==> src/rtl/mem_access_unit_pkg.sv <==
`default_nettype none
// ============================================================================
// Package : HighLevelControl
// Brief   : Shared control types: truncation/size code, memory-stage states,
//           and the byte-count helper used by the load/store unit.
// Rev     : 1.0 - initial release
// ============================================================================
package HighLevelControl;

  // Access size and sign code; it travels with the result to writeback.
  typedef enum logic [2:0] {
    BYTE               = 3'd0,
    HALF_WORD          = 3'd1,
    WORD               = 3'd2,
    BYTE_UNSIGNED      = 3'd3,
    HALF_WORD_UNSIGNED = 3'd4,
    NO_TRUNC           = 3'd5
  } truncSrc;

  // Load/store unit sequencing states.
  typedef enum logic [1:0] {
    IDLE   = 2'd0,
    ACC_LO = 2'd1,
    ACC_HI = 2'd2,
    RESP   = 2'd3
  } memState;

  // Number of bytes moved for a given size code.
  function automatic logic [2:0] sizeOf(input truncSrc t);
    case (t)
      BYTE, BYTE_UNSIGNED:           sizeOf = 3'd1;
      HALF_WORD, HALF_WORD_UNSIGNED: sizeOf = 3'd2;
      default:                       sizeOf = 3'd4;
    endcase
  endfunction

endpackage
`default_nettype wire

==> src/rtl/mem_access_unit_lane_shifter.sv <==
`default_nettype none
// ============================================================================
// Module : lane_shifter
// Brief  : Combinational byte-lane shifter. Produces the lane enables and
//          lane-positioned store data for both beats of an access, and the
//          lane-0 aligned load result from the two read words.
// Rev    : 1.0 - initial release
// ============================================================================
module lane_shifter #(
  parameter int BIT_COUNT = 32
) (
  input  logic [1:0]             off,
  input  logic [2:0]             size,
  input  logic [BIT_COUNT-1:0]   store_data,
  input  logic [BIT_COUNT-1:0]   lo_word,
  input  logic [BIT_COUNT-1:0]   hi_word,
  output logic [BIT_COUNT/8-1:0] lo_be,
  output logic [BIT_COUNT/8-1:0] hi_be,
  output logic [BIT_COUNT-1:0]   lo_wdata,
  output logic [BIT_COUNT-1:0]   hi_wdata,
  output logic [BIT_COUNT-1:0]   load_data,
  output logic                   span
);

  localparam int LANES = BIT_COUNT / 8;

  logic [LANES-1:0]       size_mask;
  logic [2*LANES-1:0]     be_wide;
  logic [2*BIT_COUNT-1:0] wd_wide;
  logic [2*BIT_COUNT-1:0] rd_wide;
  logic [BIT_COUNT-1:0]   keep_mask;

  // Shift a double-width view so the part spilling past lane 3 lands in the hi beat.
  always_comb begin
    size_mask = LANES'((1 << size) - 1);
    be_wide   = {{LANES{1'b0}}, size_mask} << off;
    wd_wide   = {{BIT_COUNT{1'b0}}, store_data} << {off, 3'b000};
    rd_wide   = {hi_word, lo_word} >> {off, 3'b000};
    keep_mask = '0;
    for (int i = 0; i < LANES; i++) begin
      keep_mask[8*i +: 8] = {8{size_mask[i]}};
    end
    lo_be     = be_wide[LANES-1:0];
    hi_be     = be_wide[2*LANES-1:LANES];
    lo_wdata  = wd_wide[BIT_COUNT-1:0];
    hi_wdata  = wd_wide[2*BIT_COUNT-1:BIT_COUNT];
    load_data = rd_wide[BIT_COUNT-1:0] & keep_mask;
    span      = ({1'b0, off} + size) > 3'd4;
  end

endmodule
`default_nettype wire

==> src/rtl/mem_access_unit.sv <==
`default_nettype none
// ============================================================================
// Module : mem_access_unit
// Brief  : Memory-stage load/store unit. Splits word-crossing accesses into
//          two aligned bus beats, stalls the pipeline until the bus acks and
//          returns load data shifted down to byte lane 0.
// Rev    : 1.0 - initial release
// ============================================================================
module mem_access_unit
  import HighLevelControl::*;
#(
  parameter int BIT_COUNT = 32
) (
  input  logic                   clk,
  input  logic                   reset_n,
  input  logic                   MemReq,
  input  logic                   MemWrite,
  input  truncSrc                TruncSrc,
  input  logic [BIT_COUNT-1:0]   Address,
  input  logic [BIT_COUNT-1:0]   WriteData,
  output logic                   Stall,
  output logic                   LoadValid,
  output logic [BIT_COUNT-1:0]   LoadData,
  output logic                   DMemReq,
  output logic                   DMemWe,
  output logic [BIT_COUNT-1:0]   DMemAddr,
  output logic [BIT_COUNT/8-1:0] DMemByteEn,
  output logic [BIT_COUNT-1:0]   DMemWData,
  input  logic                   DMemAck,
  input  logic [BIT_COUNT-1:0]   DMemRData
);

  localparam int LANES = BIT_COUNT / 8;

  memState              state_q, state_d;
  logic [1:0]           off_q, off_d;
  logic [2:0]           size_q, size_d;
  logic                 we_q, we_d;
  logic [BIT_COUNT-1:0] wdata_q, wdata_d;
  logic [BIT_COUNT-1:0] lo_word_q, lo_word_d;
  logic [BIT_COUNT-1:0] load_data_q, load_data_d;
  logic                 dmem_we_q, dmem_we_d;
  logic [BIT_COUNT-1:0] dmem_addr_q, dmem_addr_d;
  logic [LANES-1:0]     dmem_be_q, dmem_be_d;
  logic [BIT_COUNT-1:0] dmem_wdata_q, dmem_wdata_d;

  logic                 idle;
  logic [1:0]           sh_off;
  logic [2:0]           sh_size;
  logic [BIT_COUNT-1:0] sh_store, sh_lo, sh_hi;
  logic [LANES-1:0]     sh_lo_be, sh_hi_be;
  logic [BIT_COUNT-1:0] sh_lo_wdata, sh_hi_wdata, sh_load;
  logic                 sh_span;

  // In IDLE the shifter sees the live request so the lo beat can be registered
  // on the capture edge; afterwards it works from the captured copy.
  always_comb begin
    idle     = (state_q == IDLE);
    sh_off   = idle ? Address[1:0]       : off_q;
    sh_size  = idle ? sizeOf(TruncSrc)   : size_q;
    sh_store = idle ? WriteData          : wdata_q;
    sh_lo    = (state_q == ACC_LO) ? DMemRData : lo_word_q;
    sh_hi    = (state_q == ACC_HI) ? DMemRData : '0;
  end

  lane_shifter #(
    .BIT_COUNT (BIT_COUNT)
  ) u_lane_shifter (
    .off        (sh_off),
    .size       (sh_size),
    .store_data (sh_store),
    .lo_word    (sh_lo),
    .hi_word    (sh_hi),
    .lo_be      (sh_lo_be),
    .hi_be      (sh_hi_be),
    .lo_wdata   (sh_lo_wdata),
    .hi_wdata   (sh_hi_wdata),
    .load_data  (sh_load),
    .span       (sh_span)
  );

  // Sequencing: capture request, run one or two beats, then a single RESP cycle.
  always_comb begin
    state_d      = state_q;
    off_d        = off_q;
    size_d       = size_q;
    we_d         = we_q;
    wdata_d      = wdata_q;
    lo_word_d    = lo_word_q;
    load_data_d  = load_data_q;
    dmem_we_d    = dmem_we_q;
    dmem_addr_d  = dmem_addr_q;
    dmem_be_d    = dmem_be_q;
    dmem_wdata_d = dmem_wdata_q;
    case (state_q)
      IDLE: begin
        if (MemReq) begin
          state_d      = ACC_LO;
          off_d        = Address[1:0];
          size_d       = sizeOf(TruncSrc);
          we_d         = MemWrite;
          wdata_d      = WriteData;
          dmem_we_d    = MemWrite;
          dmem_addr_d  = {Address[BIT_COUNT-1:2], 2'b00};
          dmem_be_d    = sh_lo_be;
          dmem_wdata_d = sh_lo_wdata;
        end
      end
      ACC_LO: begin
        if (DMemAck) begin
          if (sh_span) begin
            state_d      = ACC_HI;
            lo_word_d    = DMemRData;
            dmem_addr_d  = dmem_addr_q + BIT_COUNT'(4);
            dmem_be_d    = sh_hi_be;
            dmem_wdata_d = sh_hi_wdata;
          end else begin
            state_d = RESP;
            if (!we_q) load_data_d = sh_load;
          end
        end
      end
      ACC_HI: begin
        if (DMemAck) begin
          state_d = RESP;
          if (!we_q) load_data_d = sh_load;
        end
      end
      default: state_d = IDLE;
    endcase
  end

  // State and bus registers; reset abandons any beat in flight.
  always_ff @(posedge clk or negedge reset_n) begin
    if (!reset_n) begin
      state_q      <= IDLE;
      off_q        <= '0;
      size_q       <= '0;
      we_q         <= 1'b0;
      wdata_q      <= '0;
      lo_word_q    <= '0;
      load_data_q  <= '0;
      dmem_we_q    <= 1'b0;
      dmem_addr_q  <= '0;
      dmem_be_q    <= '0;
      dmem_wdata_q <= '0;
    end else begin
      state_q      <= state_d;
      off_q        <= off_d;
      size_q       <= size_d;
      we_q         <= we_d;
      wdata_q      <= wdata_d;
      lo_word_q    <= lo_word_d;
      load_data_q  <= load_data_d;
      dmem_we_q    <= dmem_we_d;
      dmem_addr_q  <= dmem_addr_d;
      dmem_be_q    <= dmem_be_d;
      dmem_wdata_q <= dmem_wdata_d;
    end
  end

  // Handshake outputs; the IDLE stall term is gated so reset forces Stall low.
  always_comb begin
    DMemReq    = (state_q == ACC_LO) || (state_q == ACC_HI);
    Stall      = (idle && MemReq && reset_n) || DMemReq;
    LoadValid  = (state_q == RESP) && !we_q;
    LoadData   = load_data_q;
    DMemWe     = dmem_we_q;
    DMemAddr   = dmem_addr_q;
    DMemByteEn = dmem_be_q;
    DMemWData  = dmem_wdata_q;
  end

endmodule
`default_nettype wire
==> config.mk <==
export PLATFORM = asap7
export DESIGN_NAME = mem_access_unit
export DESIGN_NICKNAME = d
export VERILOG_FILES = /design/src/rtl/mem_access_unit_pkg.sv /design/src/rtl/mem_access_unit_lane_shifter.sv /design/src/rtl/mem_access_unit.sv
export SDC_FILE = /design/constraint.sdc
export NUM_CORES = 1
export LEC_CHECK = 0
export ABC_AREA = 1
export BUFFER_PORTS_ARGS = -buffer_cell BUFx4_ASAP7_75t_R
export CAP_MARGIN = 20
export CORE_ASPECT_RATIO = 1.2
export CORE_MARGIN = 1
export CORE_UTILIZATION = 45
export CORNER = TC
export CTS_BUF_LIST = BUFx4_ASAP7_75t_R
export CTS_CLUSTER_SIZE = 20
export DETAILED_ROUTE_END_ITERATION = 8
export PLACE_DENSITY = 0.67
export SETUP_SLACK_MARGIN = 30.0
export SYNTH_ARGS = -nofsm -noshare
export SYNTH_HDL_FRONTEND = slang
export SYNTH_SLANG_ARGS = --single-unit
==> constraint.sdc <==
# times in ps, capacitances in fF
create_clock -name clk -period 960 [get_ports clk]
set_clock_uncertainty 20 [all_clocks]
set_input_delay 144 -clock clk [delete_from_list [all_inputs] [get_ports clk]]
set_output_delay 144 -clock clk [all_outputs]
set_load 3 [all_outputs]
Yosys cells after proc, flatten, opt, wreduce, memory -nomap -nowiden
Cells that the tools add are included.
- $add $sub $neg: 3
- magnitude comparators: 1
- eq/ne operators: 11
- shift operators: 4
- multiplexer cells: 28
- bitwise gates (word level): 1
- reduce and logical (&&, ||, !) cells: 17
- operators with widths (cell ; number):
    $mux W32 ; 13
    $pmux W32 S2 ; 3
    $shl A32 B5 Y64 ; 1
    $shr A64 B5 Y32 ; 1
    $add A32 B3 Y32 const B ; 1
    $and A32 B32 Y32 ; 1
    $mux W4 ; 3
    $ne A2 B2 Y1 const B ; 5
    $mux W2 ; 4
    $pmux W4 S2 ; 1
    $reduce_and A4 Y1 ; 2
    $shl A4 B2 Y8 ; 1
    $pmux W2 S3 ; 1
    $pmux W3 S2 ; 1
    $reduce_and A3 Y1 ; 2
    $eq A2 B2 Y1 const B ; 2
    $reduce_bool A2 Y1 ; 2
    $reduce_or A2 Y1 ; 2
    $shl A1 B3 Y4 const A ; 1
    $sub A4 B2 Y4 const B ; 1
    $add A2 B3 Y3 ; 1
    $eq A3 B1 Y1 const B ; 1
    $eq A3 B2 Y1 const B ; 1
    $eq A3 B3 Y1 const B ; 1
    10 further kinds ; 13
- bits in registers: 172

Depth between registers and ports, before layout
Gate-level depths: netlist of run 1.
- depth in word-level cells: 11
- mapped depth: 13

Cells and area by module
A second synthesis of run 1 with hierarchy kept.
- cells, all modules: 1584
- area, all modules: 192.281 sq um
- by module, submodules not included (module ; instances ; cells an instance ; area an instance (sq um)):
    mem_access_unit ; 1 ; 1141 ; 148.424
    lane_shifter ; 1 ; 443 ; 43.857

Worst setup path after synthesis of run 1
OpenSTA, ideal clock, no wires.
- path kind: input -> register
- from: input TruncSrc[0]
- to: register dmem_addr_q[11], in the netlist DMemAddr[11]
- data arrival time: 425.0 ps
- data required time: 917.6 ps
- path slack: 492.6 ps
- cell stages on the path: 11
- path buffers: 2
- cell sequence: BUFx3 AND2x2 NOR2x1 AOI21x1 XOR2x2 INVx2 OAI21x1 NAND2x2 BUFx6f NAND2x1 NAND2x1
- cells in the longest elaborated chain, start to end: 8
- elaborated cells on any way between the ends: 12
- classes of those cells: add/sub (1); order compare (1); eq/ne (4); mux (2); reduce/logical (4)
- RTL lines (what ; line ; source):
    start, declared ; mem_access_unit.sv:18 ; input truncSrc TruncSrc,
    $eq A3 B1 Y1 (tied with other cells) ; mem_access_unit_pkg.sv:30 ; case (t)
    $reduce_or A2 Y1 ; mem_access_unit_pkg.sv:30 ;
    $pmux W3 S2 (*) ; mem_access_unit_pkg.sv:30 ;
    $mux W3 (*) ; mem_access_unit.sv:60 ; sh_size = idle ? sizeOf(TruncSrc) : size_q;
    $add A2 B3 Y3 (*) ; mem_access_unit_lane_shifter.sv:48 ; span = ({1'b0, off} + size) > 3'd4;
    $gt A3 B3 Y1 (*) ; mem_access_unit_lane_shifter.sv:48 ;
    $ne A2 B2 Y1 (no source line) (*) ; - ;
    $reduce_and A4 Y1 (no source line) (*) ; - ;
    end signal, assigned ; mem_access_unit.sv:156 ; dmem_addr_q <= dmem_addr_d;
    end, declared ; mem_access_unit.sv:43 ; logic [BIT_COUNT-1:0] dmem_addr_q, dmem_addr_d;
Every way passes the cells marked *; elsewhere a longest branch is shown, timed or not.
A chain may end at the register's enable or synchronous reset.

Final worst setup path of run 1
- from: register state_q[1]
- to: register lo_word_q[22]
- cells in the longest elaborated chain, start to end: 5
- elaborated cells on any way between the ends: 7
- classes of those cells: add/sub (1); order compare (1); eq/ne (1); mux (2); reduce/logical (2)
- RTL lines (what ; line ; source):
    start, declared ; mem_access_unit.sv:35 ; memState state_q, state_d;
    start signal, assigned ; mem_access_unit.sv:148 ; state_q <= state_d;
    $logic_not A2 Y1 ; mem_access_unit.sv:58 ; idle = (state_q == IDLE);
    $mux W2 or $mux W3 (tied branches) ; mem_access_unit.sv:59, mem_access_unit.sv:60 ;
    $add A2 B3 Y3 ; mem_access_unit_lane_shifter.sv:48 ;
    $gt A3 B3 Y1 ; mem_access_unit_lane_shifter.sv:48 ;
    $reduce_and A3 Y1 (no source line) (*) ; - ;
    end signal, assigned ; mem_access_unit.sv:153 ; lo_word_q <= lo_word_d;
    end, declared ; mem_access_unit.sv:40 ; logic [BIT_COUNT-1:0] lo_word_q, lo_word_d;
Marks and branches as above.

==> reports/qor.txt, run 1 <==
TIMING
---------------------------------------------------------------------------------
Setup TNS after final layout .......................................         0 ps
RSZ-0062 raised after global routing ...............................        false
Final Setup Violations .............................................            0
Worst Max-Slew Pin Slew ............................................       237 ps
Final worst path period need .......................................       671 ps
Post-route fraction of the period consumed by the critical path ....        0.699
Count of pins over their slew limit ................................            0
Max Freq ...........................................................     1.49 GHz
Final hold viol count ..............................................            0
Slew margin rel. ...................................................        0.258

PLACEMENT
---------------------------------------------------------------------------------
Placer's final routability congestion estimate .....................        0.579
Port bufs ..........................................................          205
Cell total after placement .........................................         1962
DPL Wire Length ....................................................      3240 um

POWER
---------------------------------------------------------------------------------
Ratio of total power to cell area .................................. 8530 nW/um^2
Part of the power in combinational logic ...........................        0.719
Fraction of power consumed by the clock network ....................        0.064
Internal power .....................................................       879 uW
Worst-case vdd ir drop .............................................    0.00331 V
Switching component of the power ...................................       954 uW
Fraction of power spent switching nets .............................        0.520
Flop pwr share .....................................................        0.216
Static leakage .....................................................     0.146 uW

CLOCK TREE
---------------------------------------------------------------------------------
Resized Gates After CTS ............................................            0
Count of buffers added by post-CTS timing repair for setup .........            0
CTS Buf Count ......................................................           17
Clk pin slew, worst setup/hold paths ...............................        27 ps
Clock tree from TritonCTS ..........................................        built
Count of hold buffers inserted by post-cts repair ..................            0
Maximum level of the CTS H-tree ....................................            4
CTS Sinks ..........................................................          170
Clock Tree Buf Depth ...............................................            2
Root buffer selected by CTS ........................................        BUFx4
Clock latency of the later-clocked register in the worst-skew pair .        80 ps

MIN PATH
---------------------------------------------------------------------------------
Worst min-delay path class .........................................      reg2reg
Worst hold path cell count .........................................            1

ROUTE
---------------------------------------------------------------------------------
DRC Markers ........................................................            0
WL/cell ............................................................      2.17 um
M3 wirelength from detailed routing ................................      1940 um
First DRT Iteration DRCs ...........................................          326
M4 wire length .....................................................       454 um
Wire length the detailed router placed on M2 .......................      1830 um
DRT Pass-1 Iters ...................................................            4
Vias post-DR .......................................................        13900
Antenna Violating Nets Remaining ...................................            0
Vias per std cell ..................................................         6.99
Final wirelength ...................................................      4340 um

DIE
---------------------------------------------------------------------------------
Number of I/O pins .................................................          208
Chip Height ........................................................      24.2 um
Initial standard-cell utilization of the core ......................        0.458
Row Count ..........................................................           81
Die X ..............................................................      20.5 um
Die area ...........................................................    496 sq um
Std-Cell Core Area .................................................    404 sq um

FINISH
---------------------------------------------------------------------------------
Number of antenna cells inserted ...................................            0
Area Growth Syn to Fin .............................................        16.2%
Register cell area after layout ....................................   64.4 sq um
Final standard cell utilization of the core ........................        0.532
Post-layout net count ..............................................         1923
Share of cells above drive strength 1 ..............................        0.191
Layout fillers .....................................................         2276
Final instance count without filler cells ..........................         1994
Area taken by multi-input logic gates ..............................    105 sq um

WORST SETUP PATH
---------------------------------------------------------------------------------
Reg2reg path depth .................................................           12
Data arrival time of the worst path ................................       711 ps
Highest net fanout along the worst path ............................           83
Req. time, crit path ...............................................      1000 ps
Critical path class ................................................      reg2reg
Setup crit end kind ................................................     register
Worst Setup Start Kind .............................................     register

GLOBAL ROUTING
---------------------------------------------------------------------------------
GRT Overall Usage ..................................................        0.106
M2 demand-to-capacity share in global routing ......................        0.278
Grt total ovfl .....................................................            0
Wire length of the first global-routing pass .......................      6620 um
M3 Track Usage GR ..................................................        0.192
M4 track demand over resource ......................................       0.0260
Pin count of the biggest net entering global routing ...............           84
GR peak layer ......................................................           M2
Vias in the first global route .....................................        12200

JOB
---------------------------------------------------------------------------------
Max-capacitance violation count ....................................            0

YOSYS
---------------------------------------------------------------------------------
Syn Std Cell Area ..................................................    185 sq um
Part of the Yosys area used for sequential elements ................        0.349
Number of flip-flops and latches in the synthesized netlist ........          170
Count of cell types in the netlist .................................           30
Count of mapped cells out of synthesis .............................         1511
Synthesis warning total ............................................            1
Average instance area after synthesis ..............................  0.122 sq um

STATUS
---------------------------------------------------------------------------------
Outcome ............................................................ finished clean

[flip-flops by register name, summed over array words and instances (netlist names)]
signal      flops
size_q          3
DMemByteEn      4
LoadData       32
wdata_q        32
state_q         2
DMemWData      32
off_q           2
DMemAddr       30
DMemWe          1
lo_word_q      32
[synthesized netlist by cell type (all sizes together)]
cell type,instances,share of area
AND2,39,0.019
AND3,17,0.0080
AND4,9,0.0050
AO21,200,0.095
AO22,1,0.00071
AOI21,53,0.033
BUF,102,0.045
DFFASRHQN,170,0.35
INV,161,0.038
NAND2,298,0.14
NAND3,8,0.0069
NOR2,178,0.085
NOR3,4,0.0035
OA21,23,0.013
OA22,8,0.0063
OAI21,148,0.093
OAI22,25,0.020
OR3,44,0.021
OR4,3,0.0017
TIEHI,1,0.00024
TIELO,1,0.00024
XOR2,18,0.016
[cells in the final DEF (no fill, tap or decap), types with 23 or more instances in the layout]
cell and count:
OR3x1 44, AO21x1 199, BUFx4 223, TIEHIx1 170, NOR2x1 177, INVx1 157, OAI21x1 148, NAND2x1 295
OAI22x1 25, AND2x2 38, OA21x2 23, AOI21x1 53, DFFASRHQNx1 170
[worst max-delay path, cell delays in order (launching register included)]
cell	delay (ps)
DFFASRHQNx1	105
NAND2x2	64
NAND2x1	33
OAI21x1	18
BUFx6f	47
AOI21x1	41
OAI21x1	31
NAND2x2	27
NOR2x2	23
NAND2x1	94
BUFx6f	65
NOR2x1	26
AOI21x1	17
[metal layers]
| layer | up-vias | part of all wire |
|---|---|---|
| M1 | 5312 | - |
| M2 | 7646 | 0.42 |
| M3 | 880 | 0.45 |
| M4 | 101 | 0.10 |
| M5 | 0 | 0.026 |
| M6 | 0 | 0 |
| M7 | - | 0 |
[cell families after synthesis]
kind of cell / after synthesis / synth area share
xor gates and xnor gates: 18 / 0.0156
other: 2 / 0.000473
AOI/OAI and AO/OA: 458 / 0.261
DFF: 170 / 0.349
and+or+nand+nor: 600 / 0.291
buffers and inverters: 263 / 0.0830
[power by group through the flow]
stage	registers (uW)	logic (uW)	clock network (uW)
6_report	397	1320	117
5_1_grt	402	1380	126
4_1_cts	397	1320	121
3_5_place_dp	404	1310	0
3_3_place_gp	402	1290	0
2_1_floorplan	393	1120	0
[area by class of cell]
| class | count | area share |
|---|---|---|
| Multi-Input combinational cell | 1076 | 0.489 |
| Tie cell | 172 | 0.0350 |
| Timing Repair Buffer | 221 | 0.108 |
| Clock inverter | 13 | 0.00461 |
| Clock buffer | 19 | 0.00903 |
| Sequential cell | 170 | 0.300 |
| Tap cell | 162 | 0.0220 |
| Inverter | 161 | 0.0331 |
[path summary, 6_finish.rpt]
check                               from             to  slack, ps
max in group asynchronous        reset_n   DMemWData[5]        710
min                        lo_word_q[24]  lo_word_q[24]         36
min in group asynchronous        reset_n    DMemAddr[2]         51
max                           state_q[1]  lo_word_q[22]        289
max reg2reg                   state_q[1]  lo_word_q[22]        289
min reg2reg                lo_word_q[24]  lo_word_q[24]         36
[through the flow]
| step | hold slack [ps] | total power, uW | instance area (sq um) | worst slack (ps) |
|---|---|---|---|---|
| 2_1_floorplan | 34.8 | 1520 | 192 | 493 |
| 3_3_place_gp | 36.8 | 1700 | 211 | 309 |
| 3_5_place_dp | 37.8 | 1720 | 212 | 302 |
| 4_1_cts | 36.4 | 1830 | 215 | 301 |
| 5_1_grt | 36.5 | 1910 | 215 | 265 |
| 6_report | 36.1 | 1830 | 215 | 289 |
No activity file was read; power rests on OpenSTA's default activity.
==> inputs of run 2 (changes only) <==
==> constraint.sdc (replaced) <==
# times in ps, capacitances in fF
create_clock -name clk -period 620 [get_ports clk]
set_clock_uncertainty 20 [all_clocks]
set_input_delay 93 -clock clk [delete_from_list [all_inputs] [get_ports clk]]
set_output_delay 93 -clock clk [all_outputs]
set_load 3 [all_outputs]
==> run 2 against run 1 <==
Cell area grew 0.20%. Wire length shrank 0.18%. Sequential share of layout area down 0.059 points. Register-to-register slack lost 220 ps. Final cell count rose by 0.30%. Fmax rose by 21%. Flip-flop and latch count did not move. Combinational power rose by 54%. Global-route usage barely moved. Largest cell class unchanged. Largest power group unchanged.
==> reports/qor.txt, run 2 (synthesis gave the netlist of run 1 again) <==
WORST SETUP PATH
-------------------------------------------------------------------------------------
Cell-by-cell listing of the critical path .............................. NAND2x2, AND2x2, NOR2x1, AOI21x1, OAI21x1, NAND2x2, OAI21x1, NAND2x2, BUFx10, NAND2x1, NAND2x1   was NAND2x2, NAND2x1, OAI21x1, BUFx6f, AOI21x1, OAI21x1, NAND2x2, NOR2x2, NAND2x1, BUFx6f, NOR2x1, AOI21x1
Worst flop-to-flop path endpoint ....................................... DMemWData[27]   was lo_word_q[22]
Worst Setup Start Kind .................................................     register   unchanged
Worst reg2reg path startpoint ..........................................   state_q[1]   unchanged
Req. time, crit path ...................................................       662 ps   was 1000 ps
Register-to-register setup slack .......................................        67 ps   was 289 ps
Delay contributed by the slowest stage of the critical path ............       106 ps   was 105 ps
Highest net fanout along the worst path ................................           50   was 83
Data arrival time of the worst path ....................................       595 ps   was 711 ps
Setup crit end kind ....................................................     register   unchanged
Critical path class ....................................................      reg2reg   unchanged
Reg2reg path depth .....................................................           11   was 12
Worst-path cell with the longest stage delay ...........................  DFFASRHQNx1   unchanged
Startpoint of the most critical setup path .............................   state_q[1]   unchanged
CP most frequent cell ..................................................      NAND2x2

CLOCK TREE
-------------------------------------------------------------------------------------
CTS Sinks ..............................................................          170   unchanged
Root buffer selected by CTS ............................................        BUFx4   unchanged
Clk pin slew, worst setup/hold paths ...................................        30 ps   was 27 ps
Resized Gates After CTS ................................................            0   unchanged
Clock tree from TritonCTS ..............................................        built   unchanged
Maximum level of the CTS H-tree ........................................            4   unchanged
Clock latency of the later-clocked register in the worst-skew pair .....        83 ps   was 80 ps
Clock Tree Buf Depth ...................................................            2   unchanged
CTS Buf Count ..........................................................           17   unchanged

TIMING
-------------------------------------------------------------------------------------
Hold Worst Slack .......................................................      13.7 ps   was 36.1 ps
Final worst path period need ...........................................       553 ps   was 671 ps
Final hold viol count ..................................................            0   unchanged
Count of pins over their slew limit ....................................            0   unchanged
Setup TNS after final layout ...........................................         0 ps   unchanged
RSZ-0062 raised after global routing ...................................        false   unchanged
Max Freq ...............................................................     1.81 GHz   was 1.49 GHz
Worst Max-Slew Pin Slew ................................................       248 ps   was 237 ps
Post-route fraction of the period consumed by the critical path ........        0.892   was 0.699
Worst Slack Setup Final ................................................      66.8 ps   was 289 ps
Slew margin rel. .......................................................        0.226   was 0.258
Final Setup Violations .................................................            0   unchanged

GLOBAL ROUTING
-------------------------------------------------------------------------------------
Vias in the first global route .........................................        12100   was 12200
Grt total ovfl .........................................................            0   unchanged
Pin count of the biggest net entering global routing ...................          101   was 84
Wire length of the first global-routing pass ...........................      6720 um   was 6620 um
GRT Overall Usage ......................................................        0.106   about the same

FINISH
-------------------------------------------------------------------------------------
Area Growth Syn to Fin .................................................        16.5%   was 16.2%
Post-layout net count ..................................................         1929   was 1923
Most frequent standard cell in the layout excluding fill and tap cells .      NAND2x1   unchanged
Number of antenna cells inserted .......................................            0   unchanged
Commonest cells after routing, fill and taps aside ..................... 295 x NAND2x1, 222 x BUFx4, 199 x AO21x1   was 295 x NAND2x1, 223 x BUFx4, 199 x AO21x1
Share of cells above drive strength 1 ..................................        0.194   was 0.191
Final standard cell utilization of the core ............................        0.533   was 0.532
Layout fillers .........................................................         2255   was 2276

DIE
-------------------------------------------------------------------------------------
Initial standard-cell utilization of the core ..........................        0.458   unchanged
Die X ..................................................................      20.5 um   unchanged
Row Count ..............................................................           81   unchanged
Chip Height ............................................................      24.2 um   unchanged
Number of I/O pins .....................................................          208   unchanged
Die area ...............................................................    496 sq um   unchanged
Std-Cell Core Area .....................................................    404 sq um   unchanged

ROUTE
-------------------------------------------------------------------------------------
Final wirelength .......................................................      4330 um   was 4340 um
Vias post-DR ...........................................................        14000   was 13900
Antenna Violating Nets Remaining .......................................            0   unchanged
First DRT Iteration DRCs ...............................................          341   was 326
DRC Markers ............................................................            0   unchanged
WL/cell ................................................................      2.16 um   was 2.17 um
DRT Pass-1 Iters .......................................................            4   unchanged
Vias per std cell ......................................................         7.02   was 6.99

JOB
-------------------------------------------------------------------------------------
Max-capacitance violation count ........................................            0   unchanged

MIN PATH
-------------------------------------------------------------------------------------
Hold Path End ..........................................................   wdata_q[6]   was lo_word_q[24]
Worst min-delay path class .............................................       in2reg   was reg2reg
Worst hold path cell count .............................................            2   was 1
Source of the worst hold timing path ................................... WriteData[6]   was lo_word_q[24]

POWER
-------------------------------------------------------------------------------------
Static leakage .........................................................     0.146 uW   about the same
Worst-case vdd ir drop .................................................    0.00499 V   was 0.00331 V
Ratio of total power to cell area ...................................... 13200 nW/um^2   was 8530 nW/um^2

PLACEMENT
-------------------------------------------------------------------------------------
Placer's final routability congestion estimate .........................        0.581   was 0.579
DPL Wire Length ........................................................      3250 um   was 3240 um
Worst slack at placement ...............................................      81.8 ps   was 302 ps
Port bufs ..............................................................          205   unchanged

STATUS
-------------------------------------------------------------------------------------
Outcome ................................................................ finished clean   unchanged

[run 2: worst max-delay path: cells and delay by family, from the launching register on]
kind	cells	cell delay (ps)
simple gates	7	243
buf+inv	1	56
compound gates	3	81
flops	1	106
[run 2: where the power goes]
| group | leakage [uW] | switching [uW] | total, uW | internal [uW] |
|---|---|---|---|---|
| logic | 0.114 | 1260 | 2030 | 776 |
| clock network | 0.00358 | 126 | 189 | 63.2 |
| registers | 0.0284 | 100 | 613 | 513 |
| total | 0.146 | 1480 | 2830 | 1350 |
[run 2: worst max path at each step]
stage                                to  cells after the start  slack (ps)
after floorplan            DMemAddr[11]                     11         204
after global placement     DMemWData[4]                     11          91
after global routing      DMemWData[18]                     11          43
final                     DMemWData[27]                     11          67
after detailed placement  DMemWData[11]                     11          82
after CTS                         Stall                      7          75
[run 2: cell type report]
cell class	instances	area (sq um)	area share
multi-input combinational	1076	105	0.488
inverter	161	7.10	0.0330
clock inverter	14	1.44	0.00671
sequential	170	64.4	0.299
clock buffer	18	1.84	0.00853
tap	162	4.72	0.0219
tie	172	7.52	0.0349
timing repair buffer	227	23.2	0.108
[run 2: repair_timing]
action	CTS	global route
endpoints found under the hold margin	14	0
hold buffers	3	0
setup buffers	0	0
[run 2: through the flow]
step | cell area, sq um | power (uW) | std cells
floorplan | 192 | 2350 | 1681
global placement | 212 | 2630 | 1965
detailed placement | 212 | 2650 | 1965
CTS | 215 | 2840 | 2000
global route | 215 | 2950 | 2000
finish | 215 | 2830 | 2000
[run 2: routing by layer]
layer | part of all wire | track usage | wire, um | up-vias
M5 | 0.022 | 0.0206 | 95 | 0
M3 | 0.45 | 0.191 | 1940 | 858
M4 | 0.11 | 0.0324 | 470 | 94
M2 | 0.42 | 0.281 | 1820 | 7772
M1 | - | - | - | 5324
M7 | 0 | 0 | 0 | -
M6 | 0 | 0 | 0 | 0
